`src/rtl/fetch_stage.sv`:
```
// Instruction-fetch stage: PC, imem request handshake, IF/ID output register
// with one-entry skid buffer, branch redirect/squash and HLT-driven stop.
module fetch_stage #(
    parameter logic [15:0] RESET_PC   = 16'h0000,
    parameter logic [3:0]  HLT_OPCODE = 4'b1111
) (
    input  logic        clk,
    input  logic        rst_n,
    output logic        imem_req,
    output logic [15:0] imem_addr,
    input  logic        imem_ready,
    input  logic [15:0] imem_data,
    input  logic        stall,
    input  logic        redirect,
    input  logic [15:0] redirect_pc,
    output logic        if_valid,
    output logic [15:0] if_instr,
    output logic [15:0] if_pc,
    output logic [15:0] if_pc_plus2,
    output logic        halted
);

    localparam int unsigned XLEN = 16;
    localparam int unsigned OPW  = 4;

    typedef enum logic [1:0] {
        RUN  = 2'd0,
        WAIT = 2'd1,
        HALT = 2'd2
    } state_t;

    typedef struct packed {
        logic [XLEN-1:0] instr;
        logic [XLEN-1:0] pc;
    } entry_t;

    state_t          state;
    logic [XLEN-1:0] pc;
    logic            active;
    logic            squash;
    logic [XLEN-1:0] squash_addr;
    logic            skid_valid;
    entry_t          skid;

    logic            redirect_take;
    logic            resp_ok;
    logic            resp_hlt;
    logic            load_out;
    logic            consume_hlt;
    entry_t          resp;

    // A squashed request keeps its original address until memory answers it.
    assign imem_req  = active && !halted &&
                       (squash || (state == WAIT) || ((state == RUN) && !skid_valid));
    assign imem_addr = squash ? squash_addr : pc;

    always_comb begin
        redirect_take = redirect && !halted;
        resp_ok       = imem_req && imem_ready && !squash && !redirect_take;
        resp_hlt      = (imem_data[XLEN-1 -: OPW] == HLT_OPCODE);
        load_out      = !if_valid || !stall;
        consume_hlt   = if_valid && !stall && !redirect &&
                        (if_instr[XLEN-1 -: OPW] == HLT_OPCODE);
        resp.instr    = imem_data;
        resp.pc       = pc;
    end

    // State register, PC, skid buffer and IF/ID output register.
    always_ff @(posedge clk or negedge rst_n) begin
        if (!rst_n) begin
            state       <= RUN;
            pc          <= RESET_PC;
            active      <= 1'b0;
            squash      <= 1'b0;
            squash_addr <= '0;
            skid_valid  <= 1'b0;
            skid        <= '0;
            if_valid    <= 1'b0;
            if_instr    <= '0;
            if_pc       <= '0;
            if_pc_plus2 <= '0;
            halted      <= 1'b0;
        end else begin
            active <= 1'b1;
            if (consume_hlt) begin
                halted <= 1'b1;
            end

            if (redirect_take) begin
                pc          <= redirect_pc;
                state       <= RUN;
                if_valid    <= 1'b0;
                skid_valid  <= 1'b0;
                squash      <= imem_req && !imem_ready;
                squash_addr <= imem_addr;
            end else begin
                if (squash && imem_ready) begin
                    squash <= 1'b0;
                end

                case (state)
                    RUN: begin
                        if (resp_ok) begin
                            state <= resp_hlt ? HALT : RUN;
                        end else if (imem_req && !squash && !imem_ready) begin
                            state <= WAIT;
                        end
                    end
                    WAIT: begin
                        if (resp_ok) begin
                            state <= resp_hlt ? HALT : RUN;
                        end
                    end
                    HALT: state <= HALT;
                    default: state <= RUN;
                endcase

                // PC stops on the HLT so a later redirect is the only way forward.
                if (resp_ok && !resp_hlt) begin
                    pc <= pc + XLEN'(2);
                end

                if (load_out) begin
                    if (skid_valid) begin
                        if_valid    <= 1'b1;
                        if_instr    <= skid.instr;
                        if_pc       <= skid.pc;
                        if_pc_plus2 <= skid.pc + XLEN'(2);
                        skid_valid  <= resp_ok;
                        skid        <= resp;
                    end else if (resp_ok) begin
                        if_valid    <= 1'b1;
                        if_instr    <= resp.instr;
                        if_pc       <= resp.pc;
                        if_pc_plus2 <= resp.pc + XLEN'(2);
                    end else begin
                        if_valid    <= 1'b0;
                    end
                end else if (resp_ok) begin
                    skid_valid <= 1'b1;
                    skid       <= resp;
                end
            end
        end
    end

    // Issue is blocked while the skid is full, so a response can never overflow it.
    a_skid_overflow: assert property (@(posedge clk) disable iff (!rst_n)
        !(resp_ok && skid_valid && !load_out));

endmodule

```
`config.mk`:
```
export PLATFORM = asap7
export DESIGN_NAME = fetch_stage
export DESIGN_NICKNAME = d
export VERILOG_FILES = /design/src/rtl/fetch_stage.sv
export SDC_FILE = /design/constraint.sdc
export NUM_CORES = 1
export LEC_CHECK = 0
export ABC_AREA = 1
export BUFFER_PORTS_ARGS = -buffer_cell BUFx2_ASAP7_75t_R
export CAP_MARGIN = 20
export CORE_MARGIN = 3
export CORE_UTILIZATION = 59
export CORNER = TC
export DETAILED_ROUTE_END_ITERATION = 7
export PLACE_DENSITY = 0.83
export SLEW_MARGIN = 20
export SYNTH_ARGS = -nofsm -noshare
export SYNTH_HDL_FRONTEND = slang
export SYNTH_SLANG_ARGS = --single-unit
```
`constraint.sdc`:
```
# times in ps, capacitances in fF
create_clock -name clk -period 320 [get_ports clk]
set_input_delay 0 -clock clk [delete_from_list [all_inputs] [get_ports clk]]
set_output_delay 0 -clock clk [all_outputs]
set_load 3 [all_outputs]
```
# Word level (Yosys, flattened, before mapping)
# Index checks and enable logic that the tools add are counted.
[totals] ff_bits=119 inputBits=37 out_inout_bits=67 wordCells=88
[op_classes] addsub=2 eq_ne=7 n_mux=28 bitwise=1 reduce_logical=37
[ops] op="16-bit 2-to-1 mux" count=9
[ops] op="32-bit 2-to-1 mux" count=3
[ops] op="16-bit by 2-bit adder with 16-bit output, second input constant" count=2
[ops] op="1-bit logical AND" count=15
[ops] op="1-bit 2-to-1 mux" count=10
[ops] op="2-bit 2-to-1 mux" count=5
[ops] op="2-bit nonzero test" count=5
[ops] op="1-bit logical NOT" count=9
[ops] op="4-bit == test, second input constant" count=2
[ops] op="2-bit case mux with 3 select lines" count=1
[ops] op="3-bit AND reduction" count=2
[ops] op="4-bit by 3-bit inequality test with 1-bit output, second input constant" count=1
[ops] op="1-bit logical OR" count=3
[ops] op="3-bit inequality test, second input constant" count=1
[ops] op="3-bit nonzero test" count=1
[ops] op="2-bit by 1-bit == test with 1-bit output, second input constant" count=1
[ops] op="2-bit == test, second input constant" count=1
[ops] op="2-bit logical NOT" count=1
[ops] op="2-bit inequality test, second input constant" count=1
[ops] op="2-bit AND reduction" count=1
[ops] op="1-bit NOT" count=1

# Logic depth before layout (Yosys ltp)
# Gate-level depths: netlist (run 1).
[logic_depth] word_depth=11 mapped_depth=11 ltp_nobuf=9

# Worst setup path before layout (run 1)
# Ideal clock, no wire load.
[synth_path] path_kind="register -> register" from="reg skid[2] in the netlist's numbering" to="reg if_pc_plus2[12]" setup_time_ps=23.4 arrival_time_ps=277.9 setup_slack_ps=18.7 stages_incl_launch_ff=10 period_less_slack_ps=301.3 cell_sequence="DFFASRHQNx1 NOR2x1 AND2x2 NAND2x1 NOR2x1 NAND3x1 INVx1 NAND2x1 AOI21x1 OAI21x1"
[synth_between] elab_chain_len=2
[synth_lines] element="start, declared" line="43" source="entry_t skid;"
[synth_lines] element="start signal, assigned" line="130" source="skid <= resp;"
[synth_lines] element="start signal, assigned" line="141" source="skid <= resp;"
[synth_lines] element="16-bit by 2-bit adder with 16-bit output" line="128" source="if_pc_plus2 <= skid.pc + XLEN'(2);"
[synth_lines] element="16-bit 2-to-1 mux" line="124" source="if (skid_valid) begin"
[synth_lines] element="end signal, assigned" line="128"
[synth_lines] element="end signal, assigned" line="135" source="if_pc_plus2 <= resp.pc + XLEN'(2);"
[synth_lines] element="end, declared" line="19" source="output logic [15:0] if_pc_plus2,"
# Every way passes these cells.
# A chain may end at the register's enable or synchronous reset.

# Worst setup path in the final report (run 1)
[layout_path] from="reg halted" to="reg pc[15]"
[layout_between] elab_chain_len=8 elab_cells_between_ends=11 classes_between="mux: 1; reduce/logical: 10"
[layout_lines] element="start, declared" line="20" source="output logic halted"
[layout_lines] element="start signal, assigned" line="82" source="halted <= 1'b0;"
[layout_lines] element="start signal, assigned" line="86" source="halted <= 1'b1;"
[layout_lines] element="1-bit logical NOT (*)" line="53, 58"
[layout_lines] element="1-bit logical AND (2 in series)" line="53" source="assign imem_req = active && !halted &&"
[layout_lines] element="1-bit logical AND (3 in series)" line="59" source="resp_ok = imem_req && imem_ready && !squash && !redirect_take;"
[layout_lines] element="1-bit logical AND" line="119" source="if (resp_ok && !resp_hlt) begin"
[layout_lines] element="2-bit nonzero test (no line)"
[layout_lines] element="end signal, assigned" line="90" source="pc <= redirect_pc;"
[layout_lines] element="end signal, assigned" line="120" source="pc <= pc + XLEN'(2);"
[layout_lines] element="end, declared" line="38" source="logic [XLEN-1:0] pc;"
# Mark *: on every way between the ends. The rest lies on a longest branch, timed or not.

==> reports/metrics.yaml, run 1 <==
arrival_ps: 393
swShare_pct: 27.6
r2r_end: "pc[15]"
grt_max_degree: 83
mappedNetlistArea_um2: 99.3
dp_cells: 1051
coreArea_um2: 164
seq_area_frac_synth_pct: 45.1
clock_sinks: 118
finalMaxSlewViolations: 0
p_seq_share_pct: 36.7
min_period_over_period_pct: 99.6
critPathKind: "flop to flop"
p_switching_uw: 274
setup_viol: 0
ys_warn_count: 1
io_pins: 104
m3_length_mm: 1.24
fmax_mhz: 3140
grt_pass1_vias: 7425
synthCells: 749
worst_ep_required_time_ps: 394
routed_wl_mm: 2.40
worstHoldPathType: "input port to async pin"
ir_drop_mv: 3.39
overflow: 0
ys.flop_type: "DFFASRHQNx1"
wl_m2_um: 747
routed_via_density: 6.41
dieArea_um2: 360
wl_m4_um: 256
first_pass_iters: 2
crit_fanout: 29
globalplace.congestion: 0.557
dp_hpwl_mm: 1.62
vias: 7815
start_util_pct: 60.6
hold_violations: 0
clock_power_share_pct: 47.9
clock_latency_ps: 83
reg2reg_setup_slack_ps: 1
synth-async-reset-ratio_pct: 100
max-slew-margin-rel_pct: 60.9
clock-root-buffer: "BUFx4"
synth_seq_cells: 118
syn_to_final_growth_pct: 30.7
worstSetupStartpointType: "flop"
tritoncts: "built"
p_per_area_nw_per_um2: 7670
grt_usage_pct: 7.98
outcome: "finished clean"
wl_per_cell_um: 1.97
numCtsBuffers: 17
yosysUniqueCellTypes: 31
crit_chain: "AND2x6, OR3x1, NOR2x2, NAND2x1, NAND2x1, BUFx6f, INVx1, NAND2x1, OAI21x1"
r2r_start: "halted"
fin_nets: 1153
syn_avg_cell_area_um2: 0.133
final_cell_area_um2: 130
instances_no_fill: 1219
port_buffers: 103
fp-row-count: 47
cp-end-kind: "flop"
holdWs_ps: 4.02
grt_first_pass_wirelength_mm: 3.74
die_x_um: 19.0
drive_above_1_share_pct: 37.0
cts_max_level: 4
skew_ps: 5.32
drtIter0Drc: 212
combPwrFrac_pct: 15.5
intPower_uw: 721
max_cap_viol_count: 0
cp_slowest_stage_delay_ps: 78
cts.path.max_buffers: 2
critical-path-slowest-cell: "DFFASRHQNx1"
drc: 0
tightest_slew_ps: 125
clk_pin_slew_ps: 14
p_leak_uw: 0.109
final_antenna_net_count: 0
finalPower_uw: 995
crit_top_cell: "NAND2x1"
diodes: 0
finalCriticalPeriod_ps: 319
reg2reg_depth: 9
postPlaceCellArea_um2: 114
die_y_um: 19.0
## layout by cell type (no fill, tap or decap), types with 10 or more instances in the layout
cell type    netlist  layout
AND3x1            14      14
NAND2x1           47      47
NOR2x1           107     106
OA21x2            10      10
BUFx10             0      22
BUFx6f             5      11
TIEHIx1            1     119
AO21x2            11      12
OAI21x1           27      27
AOI21x1           46      46
DFFASRHQNx1      118     118
AND2x2            69      69
XOR2x2            11      11
BUFx3              3      28
INVx1            104     104
BUFx2             32     239
AO21x1           114     113
## routing by layer
metal | part of all wire (%) | GRT usage (%) | up-vias
M3 | 52 | 16.8 | 533
M5 | 6.2 | 3.42 | 0
M6 | 0 | 0 | 0
M4 | 11 | 2.69 | 103
M2 | 31 | 15.8 | 4221
M1 | - | - | 2958
M7 | 0 | 0 | -
## metrics by stage
stage / util, % / TNS (ps) / setup slack (ps)
floorplan: - / 0 / 18.7
global placement: 69.7 / 0 / 8.40
detailed placement: 69.7 / 0 / 3.67
CTS: 78.6 / 0 / 1.31
global route: 79.2 / -6.09 / -3.73
finish: 79.2 / 0 / 1.30
## power groups by stage
stage	combinational (uW)	clock (uW)	sequential, uW
2_1_floorplan	90.5	0	368
3_3_place_gp	123	0	371
3_5_place_dp	124	0	371
4_1_cts	150	477	365
5_1_grt	162	493	366
6_report	154	476	365
## logic make-up (layout without fill, tap and decap cells)
group | count (synthesis) | count (layout) | share of synthesized area (%)
AO/OA/AOI/OAI | 209 | 209 | 20.9
AND/OR/NAND/NOR | 254 | 254 | 22.9
XOR/XNOR | 12 | 12 | 1.94
adder cells (fa/ha/maj) | 1 | 1 | 0.132
flip-flops | 118 | 118 | 45.1
other | 1 | 119 | 0.0441
buffers and inverters | 154 | 412 | 9.05
## sequential cells by signal, indices dropped and copies added, names as in the netlist
signal,cells
pc,16
if_pc_plus2,15
skid_valid,1
if_valid,1
skid,32
squash_addr,16
state,2
if_instr,16
squash,1
active,1
halted,1
if_pc,16
## layout make-up
| class | count | area (um^2) |
|---|---|---|
| multi-input cells | 476 | 45.6 |
| flip-flops and latches | 118 | 44.7 |
| fillers | 761 | 34.0 |
| repair buffers | 276 | 21.7 |
| tie cells | 119 | 5.21 |
| clock buffers | 27 | 4.86 |
| inverters | 108 | 4.81 |
| well taps | 94 | 2.74 |
| clock inverters | 1 | 0.0875 |
## worst max-delay path by stage
stage | to | from
after floorplan | if_pc_plus2[12] | skid[2]
after global placement | skid[13] | halted
after detailed placement | skid[13] | halted
after CTS | skid[13] | halted
after global routing | pc[15] | halted
final | pc[15] | halted
## synthesized netlist by cell type, types with 2 or more instances
cell type	number	share of area, %
DFFASRHQNx1	118	45
AO21x1	114	10
NOR2x1	107	9.4
INVx1	104	4.6
AND2x2	69	6.1
NAND2x1	47	4.1
AOI21x1	46	5.4
BUFx2	32	2.3
OAI21x1	27	3.2
AND3x1	14	1.2
AO21x2	11	1.1
XOR2x2	11	1.8
OA21x2	10	1.0
OR3x1	6	0.53
BUFx4f	5	0.59
BUFx6f	5	0.73
AND4x1	3	0.31
BUFx3	3	0.26
NAND3x1	3	0.48
INVx2	2	0.12
INVx3	2	0.15
## critical path, delay by kind of cell (launching register included)
family	cells	cell delay (ps)
and+or+nand+nor	6	144
DFF	1	78
buffers and inverters	2	60
AOI/OAI and AO/OA	1	14
## repair_timing
action,in CTS,in global routing
endpoints found under the setup margin,0,54
gates resized for setup,0,2
hold buffers,132,1
setup buffers,0,5
hold endpoints to repair,106,15
No activity file was read; power rests on OpenSTA's default activity.
==> run 2, diff against run 1 <==
--- a/config.mk
+++ b/config.mk
@@ -8,10 +8,11 @@
 export ABC_AREA = 1
 export BUFFER_PORTS_ARGS = -buffer_cell BUFx2_ASAP7_75t_R
 export CAP_MARGIN = 20
-export CORE_MARGIN = 3
+export CORE_MARGIN = 1
 export CORE_UTILIZATION = 59
 export CORNER = TC
 export DETAILED_ROUTE_END_ITERATION = 7
+export MAX_ROUTING_LAYER = M5
 export PLACE_DENSITY = 0.83
 export SLEW_MARGIN = 20
 export SYNTH_ARGS = -nofsm -noshare
==> run 2 against run 1 <==
The flow now finishes with violations (negative setup slack). Wire length is 8.4% lower. Clock power is 9.5% higher. Fmax is 0.61% lower. Sequential power hardly changed. Largest cell class unchanged.
==> reports/metrics.yaml, run 2 (synthesis gave the netlist of run 1 again) <==
grt_first_pass_wirelength_mm: 3.48  # -7.2%
tns_ps: -0.642  # -0.642 ps
cp-end-kind: "flop"
io_pins: 104  # unchanged
skew_ps: 4.96  # -0.361 ps
wl_per_cell_um: 1.80  # -8.2%
setup_viol: 1  # +1
fin_nets: 1147  # -0.52%
routed_wl_mm: 2.20  # -8.4%
ir_drop_mv: 3.11  # -8.1%
outcome: "finished, violations left"
die_y_um: 15.0  # -21%
min_period_over_period_pct: 100  # +0.61 points
largest-register: "skid"
fmax_mhz: 3120  # -0.61%
dieArea_um2: 224  # -38%
numCtsBuffers: 17  # unchanged
drive_above_1_share_pct: 37.6  # +0.60 points
wl_m4_um: 201  # -21%
grt-busiest-layer: "M3"
p_leak_uw: 0.110  # +0.25%
critPathKind: "flop to flop"
globalplace.congestion: 0.572  # +2.8%
nFillCells: 753  # -1.1%
dp_hpwl_mm: 1.39  # -14%
drtIter0Drc: 226  # +6.6%
syn_to_final_growth_pct: 31.1
m2_usage_pct: 25.2  # +9.4 points
rsz0062_at_grt: "yes"
worstSetupStartpointType: "flop"
tightest_slew_ps: 205  # +80.1 ps
routed_via_density: 6.37  # -0.71%
max_cap_viol_count: 0  # unchanged
first_pass_iters: 5  # +3
port_buffers: 103  # unchanged
die_x_um: 15.0  # -21%
clock_latency_ps: 83  # about the same
cts.path.max_buffers: 2  # unchanged
final_cell_area_um2: 130  # +0.31%
dp_cells: 1048  # -0.29%
final_antenna_net_count: 0  # unchanged
m3_length_mm: 1.20  # -3.1%
mostFrequentLayoutCell: "BUFx2"
coreArea_um2: 164  # unchanged
m4_usage_pct: 2.45  # -0.25 points
fin_ws_ps: -0.642  # -1.94 ps
crit_fanout: 82  # +180%
instances_no_fill: 1217  # -0.16%
largest_reg_flops: 32  # unchanged
cts_max_level: 4  # unchanged
hold_violations: 0  # unchanged
use_m3_pct: 26.6  # +9.8 points
diodes: 0  # unchanged
grt_max_degree: 83  # unchanged
tritoncts: "built"
violations: "negative setup slack"
drc: 0  # unchanged
clock-root-buffer: "BUFx4"
finalCriticalPeriod_ps: 321  # +1.94 ps
p_per_area_nw_per_um2: 7980  # +4.1%
finalPower_uw: 1040  # +4.4%
clock_sinks: 118  # unchanged
finalMaxSlewViolations: 0  # unchanged
wl_m2_um: 700  # -6.3%
worst_ep_required_time_ps: 381  # -13 ps
fp-row-count: 47  # unchanged
layout_common_cells: "BUFx2 (237), TIEHIx1 (119), DFFASRHQNx1 (118)"
fin_util_pct: 79.5  # +0.25 points
max-slew-margin-rel_pct: 35.8  # -25 points
worstHoldPathType: "input port to async pin"
clk_pin_slew_ps: 14  # about the same
overflow: 0  # unchanged
postPlaceCellArea_um2: 114  # -0.28%
vias: 7747  # -0.87%
grt_pass1_vias: 7307  # -1.6%
grt_usage_pct: 15.7  # +7.7 points
start_util_pct: 60.6  # unchanged
arrival_ps: 382  # -11 ps
-- run 2: what timing repair did --
action / 4_1_cts / 5_1_grt
hold buffers: 134 / 0
hold endpoints to repair: 107 / 0
setup buffers: 0 / 3
setup endpoints to repair: 0 / 37
resized for setup: 0 / 14
-- run 2: cell type report --
| class | instances | area [um^2] | share of cell area (%) |
|---|---|---|---|
| tap | 94 | 2.74 | 2.11 |
| tie | 119 | 5.21 | 4.00 |
| sequential | 118 | 44.7 | 34.4 |
| clock buffer | 28 | 5.31 | 4.08 |
| multi-input combinational | 476 | 46.0 | 35.4 |
| timing repair buffer | 270 | 21.0 | 16.1 |
| inverter | 108 | 4.83 | 3.71 |
| clock inverter | 4 | 0.306 | 0.235 |
-- run 2: where the power goes --
group          switching [uW]  leakage, uW  internal, uW
Combinational            82.7       0.0813          73.0
Clock                     181      0.00809           340
Sequential               21.6       0.0202           341
-- run 2: critical path, cell delays in order, from the launching register on --
cell         delay (ps)
DFFASRHQNx1          64
BUFx12               46
NOR2x2               30
NOR2x1               20
AO21x2               27
BUFx16f              27
NOR2x1               25
AOI21x1              16
-- run 2: layer usage --
| layer | vias up | part of all wire [%] |
|---|---|---|
| M1 | 2950 | - |
| M2 | 4192 | 32 |
| M3 | 508 | 55 |
| M4 | 97 | 9.2 |
| M5 | 0 | 4.1 |
| M6 | 0 | 0 |
| M7 | - | 0 |
-- run 2: final timing paths --
path                             from          end  slack, ps  cells after the start
setup / recovery           skid_valid     skid[18]       -0.6                      7
hold / removal                  rst_n  if_instr[8]        0.8                      6
setup reg to reg           skid_valid     skid[18]       -0.6                      7
hold reg to reg              if_pc[1]     if_pc[1]         58                      1
max in group asynchronous       rst_n     skid[13]        252                      5
min in group clk                stall     if_valid          6                      6
-- run 2: metrics by stage --
step                hold slack (ps)  worst slack [ps]
floorplan                     -21.2              18.7
global placement               24.3              14.3
detailed placement             24.9              5.27
CTS                            1.04              3.28
global route                   1.13             -8.36
finish                        0.808            -0.642
==> run 3, diff against run 2 <==
--- a/config.mk
+++ b/config.mk
@@ -8,10 +8,14 @@
 export ABC_AREA = 1
 export BUFFER_PORTS_ARGS = -buffer_cell BUFx2_ASAP7_75t_R
 export CAP_MARGIN = 20
+export CELL_PAD_IN_SITES_DETAIL_PLACEMENT = 0
+export CELL_PAD_IN_SITES_GLOBAL_PLACEMENT = 2
 export CORE_MARGIN = 1
-export CORE_UTILIZATION = 59
+export CORE_UTILIZATION = 39
 export CORNER = TC
+export CTS_CLUSTER_SIZE = 40
 export DETAILED_ROUTE_END_ITERATION = 7
+export GPL_ROUTABILITY_DRIVEN = 0
 export MAX_ROUTING_LAYER = M5
 export PLACE_DENSITY = 0.83
 export SLEW_MARGIN = 20
==> run 3 against run 2 <==
The flow now finishes without violations. Flip-flop and latch count is the same. Sequential share of layout area grew 0.073 points. First-iteration DRC count decreased by 39%. Critical endpoint is now pc[13]. Largest power group unchanged. Highest routed layer unchanged.
==> reports/metrics.yaml, run 3 (synthesis gave the netlist of run 1 again) <==
combPwrFrac_pct: 14.7  # -0.3 points
grt_first_pass_wirelength_mm: 3.42  # -1.6%
cts_max_level: 4  # unchanged
swShare_pct: 27.5  # +0.042 points
routed_via_density: 6.04  # -5.2%
io_pins: 104  # unchanged
critPathKind: "flop to flop"
skew_ps: 5.06  # +0.100 ps
die_y_um: 18.0  # +20%
wl_per_cell_um: 1.69  # -6.2%
drc: 0  # unchanged
worstSetupStartpointType: "flop"
grt_max_degree: 82  # -1.2%
drive_above_1_share_pct: 36.6  # -1.0 points
max_cap_viol_count: 0  # unchanged
first_pass_iters: 3  # -2
layout_common_cells: "BUFx2 (235), TIEHIx1 (119), DFFASRHQNx1 (118)"
dieArea_um2: 322  # +44%
min_period_over_period_pct: 96.9  # -3.3 points
outcome: "finished clean"
numCtsBuffers: 17  # unchanged
intPower_uw: 746  # -1.0%
tightest_slew_ps: 167  # -38.1 ps
routed_wl_mm: 2.09  # -4.8%
worstHoldPathType: "input port to async pin"
p_per_area_nw_per_um2: 7920  # -0.78%
clk_pin_slew_ps: 15  # about the same
cp-end-kind: "flop"
p_switching_uw: 283  # -0.84%
tns_ps: 0  # +0.642 ps
finalMaxSlewViolations: 0  # unchanged
p_seq_share_pct: 35.2  # +0.3 points
grt_usage_pct: 10.7  # -5.0 points
largest-register: "skid"
coreArea_um2: 249  # +52%
p_leak_uw: 0.108  # -1.0%
clock_power_share_pct: 50.1  # about the same
grt_pass1_vias: 7178  # -1.8%
clock_sinks: 118  # unchanged
clock_latency_ps: 83  # about the same
drtIter0Drc: 138  # -39%
cts.path.max_buffers: 2  # unchanged
tritoncts: "built"
hold_violations: 0  # unchanged
reg2reg_depth: 9  # +2
final_cell_area_um2: 130  # -0.21%
postPlaceCellArea_um2: 115  # +0.92%
rsz0062_at_grt: "no"
finalCriticalPeriod_ps: 310  # -10.7 ps
syn_to_final_growth_pct: 30.8
fin_nets: 1144  # -0.26%
max-slew-margin-rel_pct: 47.7  # +12 points
port_buffers: 103  # unchanged
vias: 7456  # -3.8%
overflow: 0  # unchanged
fmax_mhz: 3230  # +3.4%
diodes: 0  # unchanged
fp-row-count: 58  # +23%
start_util_pct: 39.9  # -21 points
die_x_um: 18.0  # +20%
arrival_ps: 384  # +2 ps
largest_reg_flops: 32  # unchanged
crit_fanout: 29  # -65%
ir_drop_mv: 3.13  # +0.66%
postCtsSetupRepairBufs: 0  # unchanged
setup_viol: 0  # -1
clock-root-buffer: "BUFx4"
mostFrequentLayoutCell: "BUFx2"
worst_ep_required_time_ps: 394  # +13 ps
dp_hpwl_mm: 1.49  # +7.6%
final_antenna_net_count: 0  # unchanged
holdWs_ps: 3.16  # +2.35 ps
run 3: changes by cell type in the layout (fill, tap and decap cells not counted), sizes merged:
cell | before | now
BUF | 298 | 295
INV | 112 | 111
run 3: power groups by stage:
stage	clock, uW	sequential [uW]	combinational (uW)
6_report	516	362	151
5_1_grt	536	364	160
4_1_cts	523	363	152
3_5_place_dp	0	369	128
3_3_place_gp	0	369	128
2_1_floorplan	0	368	90.5
run 3: per-stage QoR:
step	instances	setup WS, ps	power [uW]	utilization (%)
after floorplan	867	18.7	458	-
after global placement	1074	17.7	497	46.2
after detailed placement	1074	13.5	497	46.2
after CTS	1235	11.9	1040	52.2
after global routing	1235	0.538	1060	52.3
final	1235	10.0	1030	52.3
run 3: critical path, cell delays in order, from the launching register on:
cell	delay, ps
DFFASRHQNx1	77
AND2x6	42
OR3x1	36
NOR2x2	20
NAND2x1	13
NAND2x1	14
BUFx10	33
INVx1	22
NAND2x1	18
OAI21x1	13
run 3: layout make-up:
cell class	count	area, um^2
clock buffers	28	5.19
clock inverters	3	0.277
fillers	1419	119
inverters	108	4.81
multi-input cells	476	45.6
flip-flops and latches	118	44.7
well taps	116	3.38
tie cells	119	5.21
repair buffers	267	20.7
run 3: repair_timing:
| action | 4_1_cts | 5_1_grt |
|---|---|---|
| resized for setup | 0 | 2 |
| hold buffers | 130 | 0 |
| endpoints found under the hold margin | 172 | 0 |
| setup endpoints to repair | 0 | 4 |
run 3: per-layer routing:
| metal | vias up | routed length, um | track usage, % | part of all wire [%] |
|---|---|---|---|---|
| M6 | 0 | 0 | - | 0 |
| M5 | 0 | 62 | 2.31 | 3.0 |
| M2 | 4132 | 851 | 18.8 | 41 |
| M4 | 80 | 110 | 1.98 | 5.3 |
| M3 | 301 | 1070 | 16.9 | 51 |
| M7 | - | 0 | - | 0 |
| M1 | 2943 | - | - | - |
run 3: worst paths after layout:
| path | slack [ps] | startpoint | end |
|---|---|---|---|
| setup / recovery | 10 | halted | pc[13] |
| hold / removal | 3 | rst_n | if_instr[7] |
| setup reg to reg | 10 | halted | pc[13] |
| hold reg to reg | 58 | pc[13] | skid[13] |
| max in group asynchronous | 201 | rst_n | pc[13] |
| min in group clk | 5 | stall | if_valid |
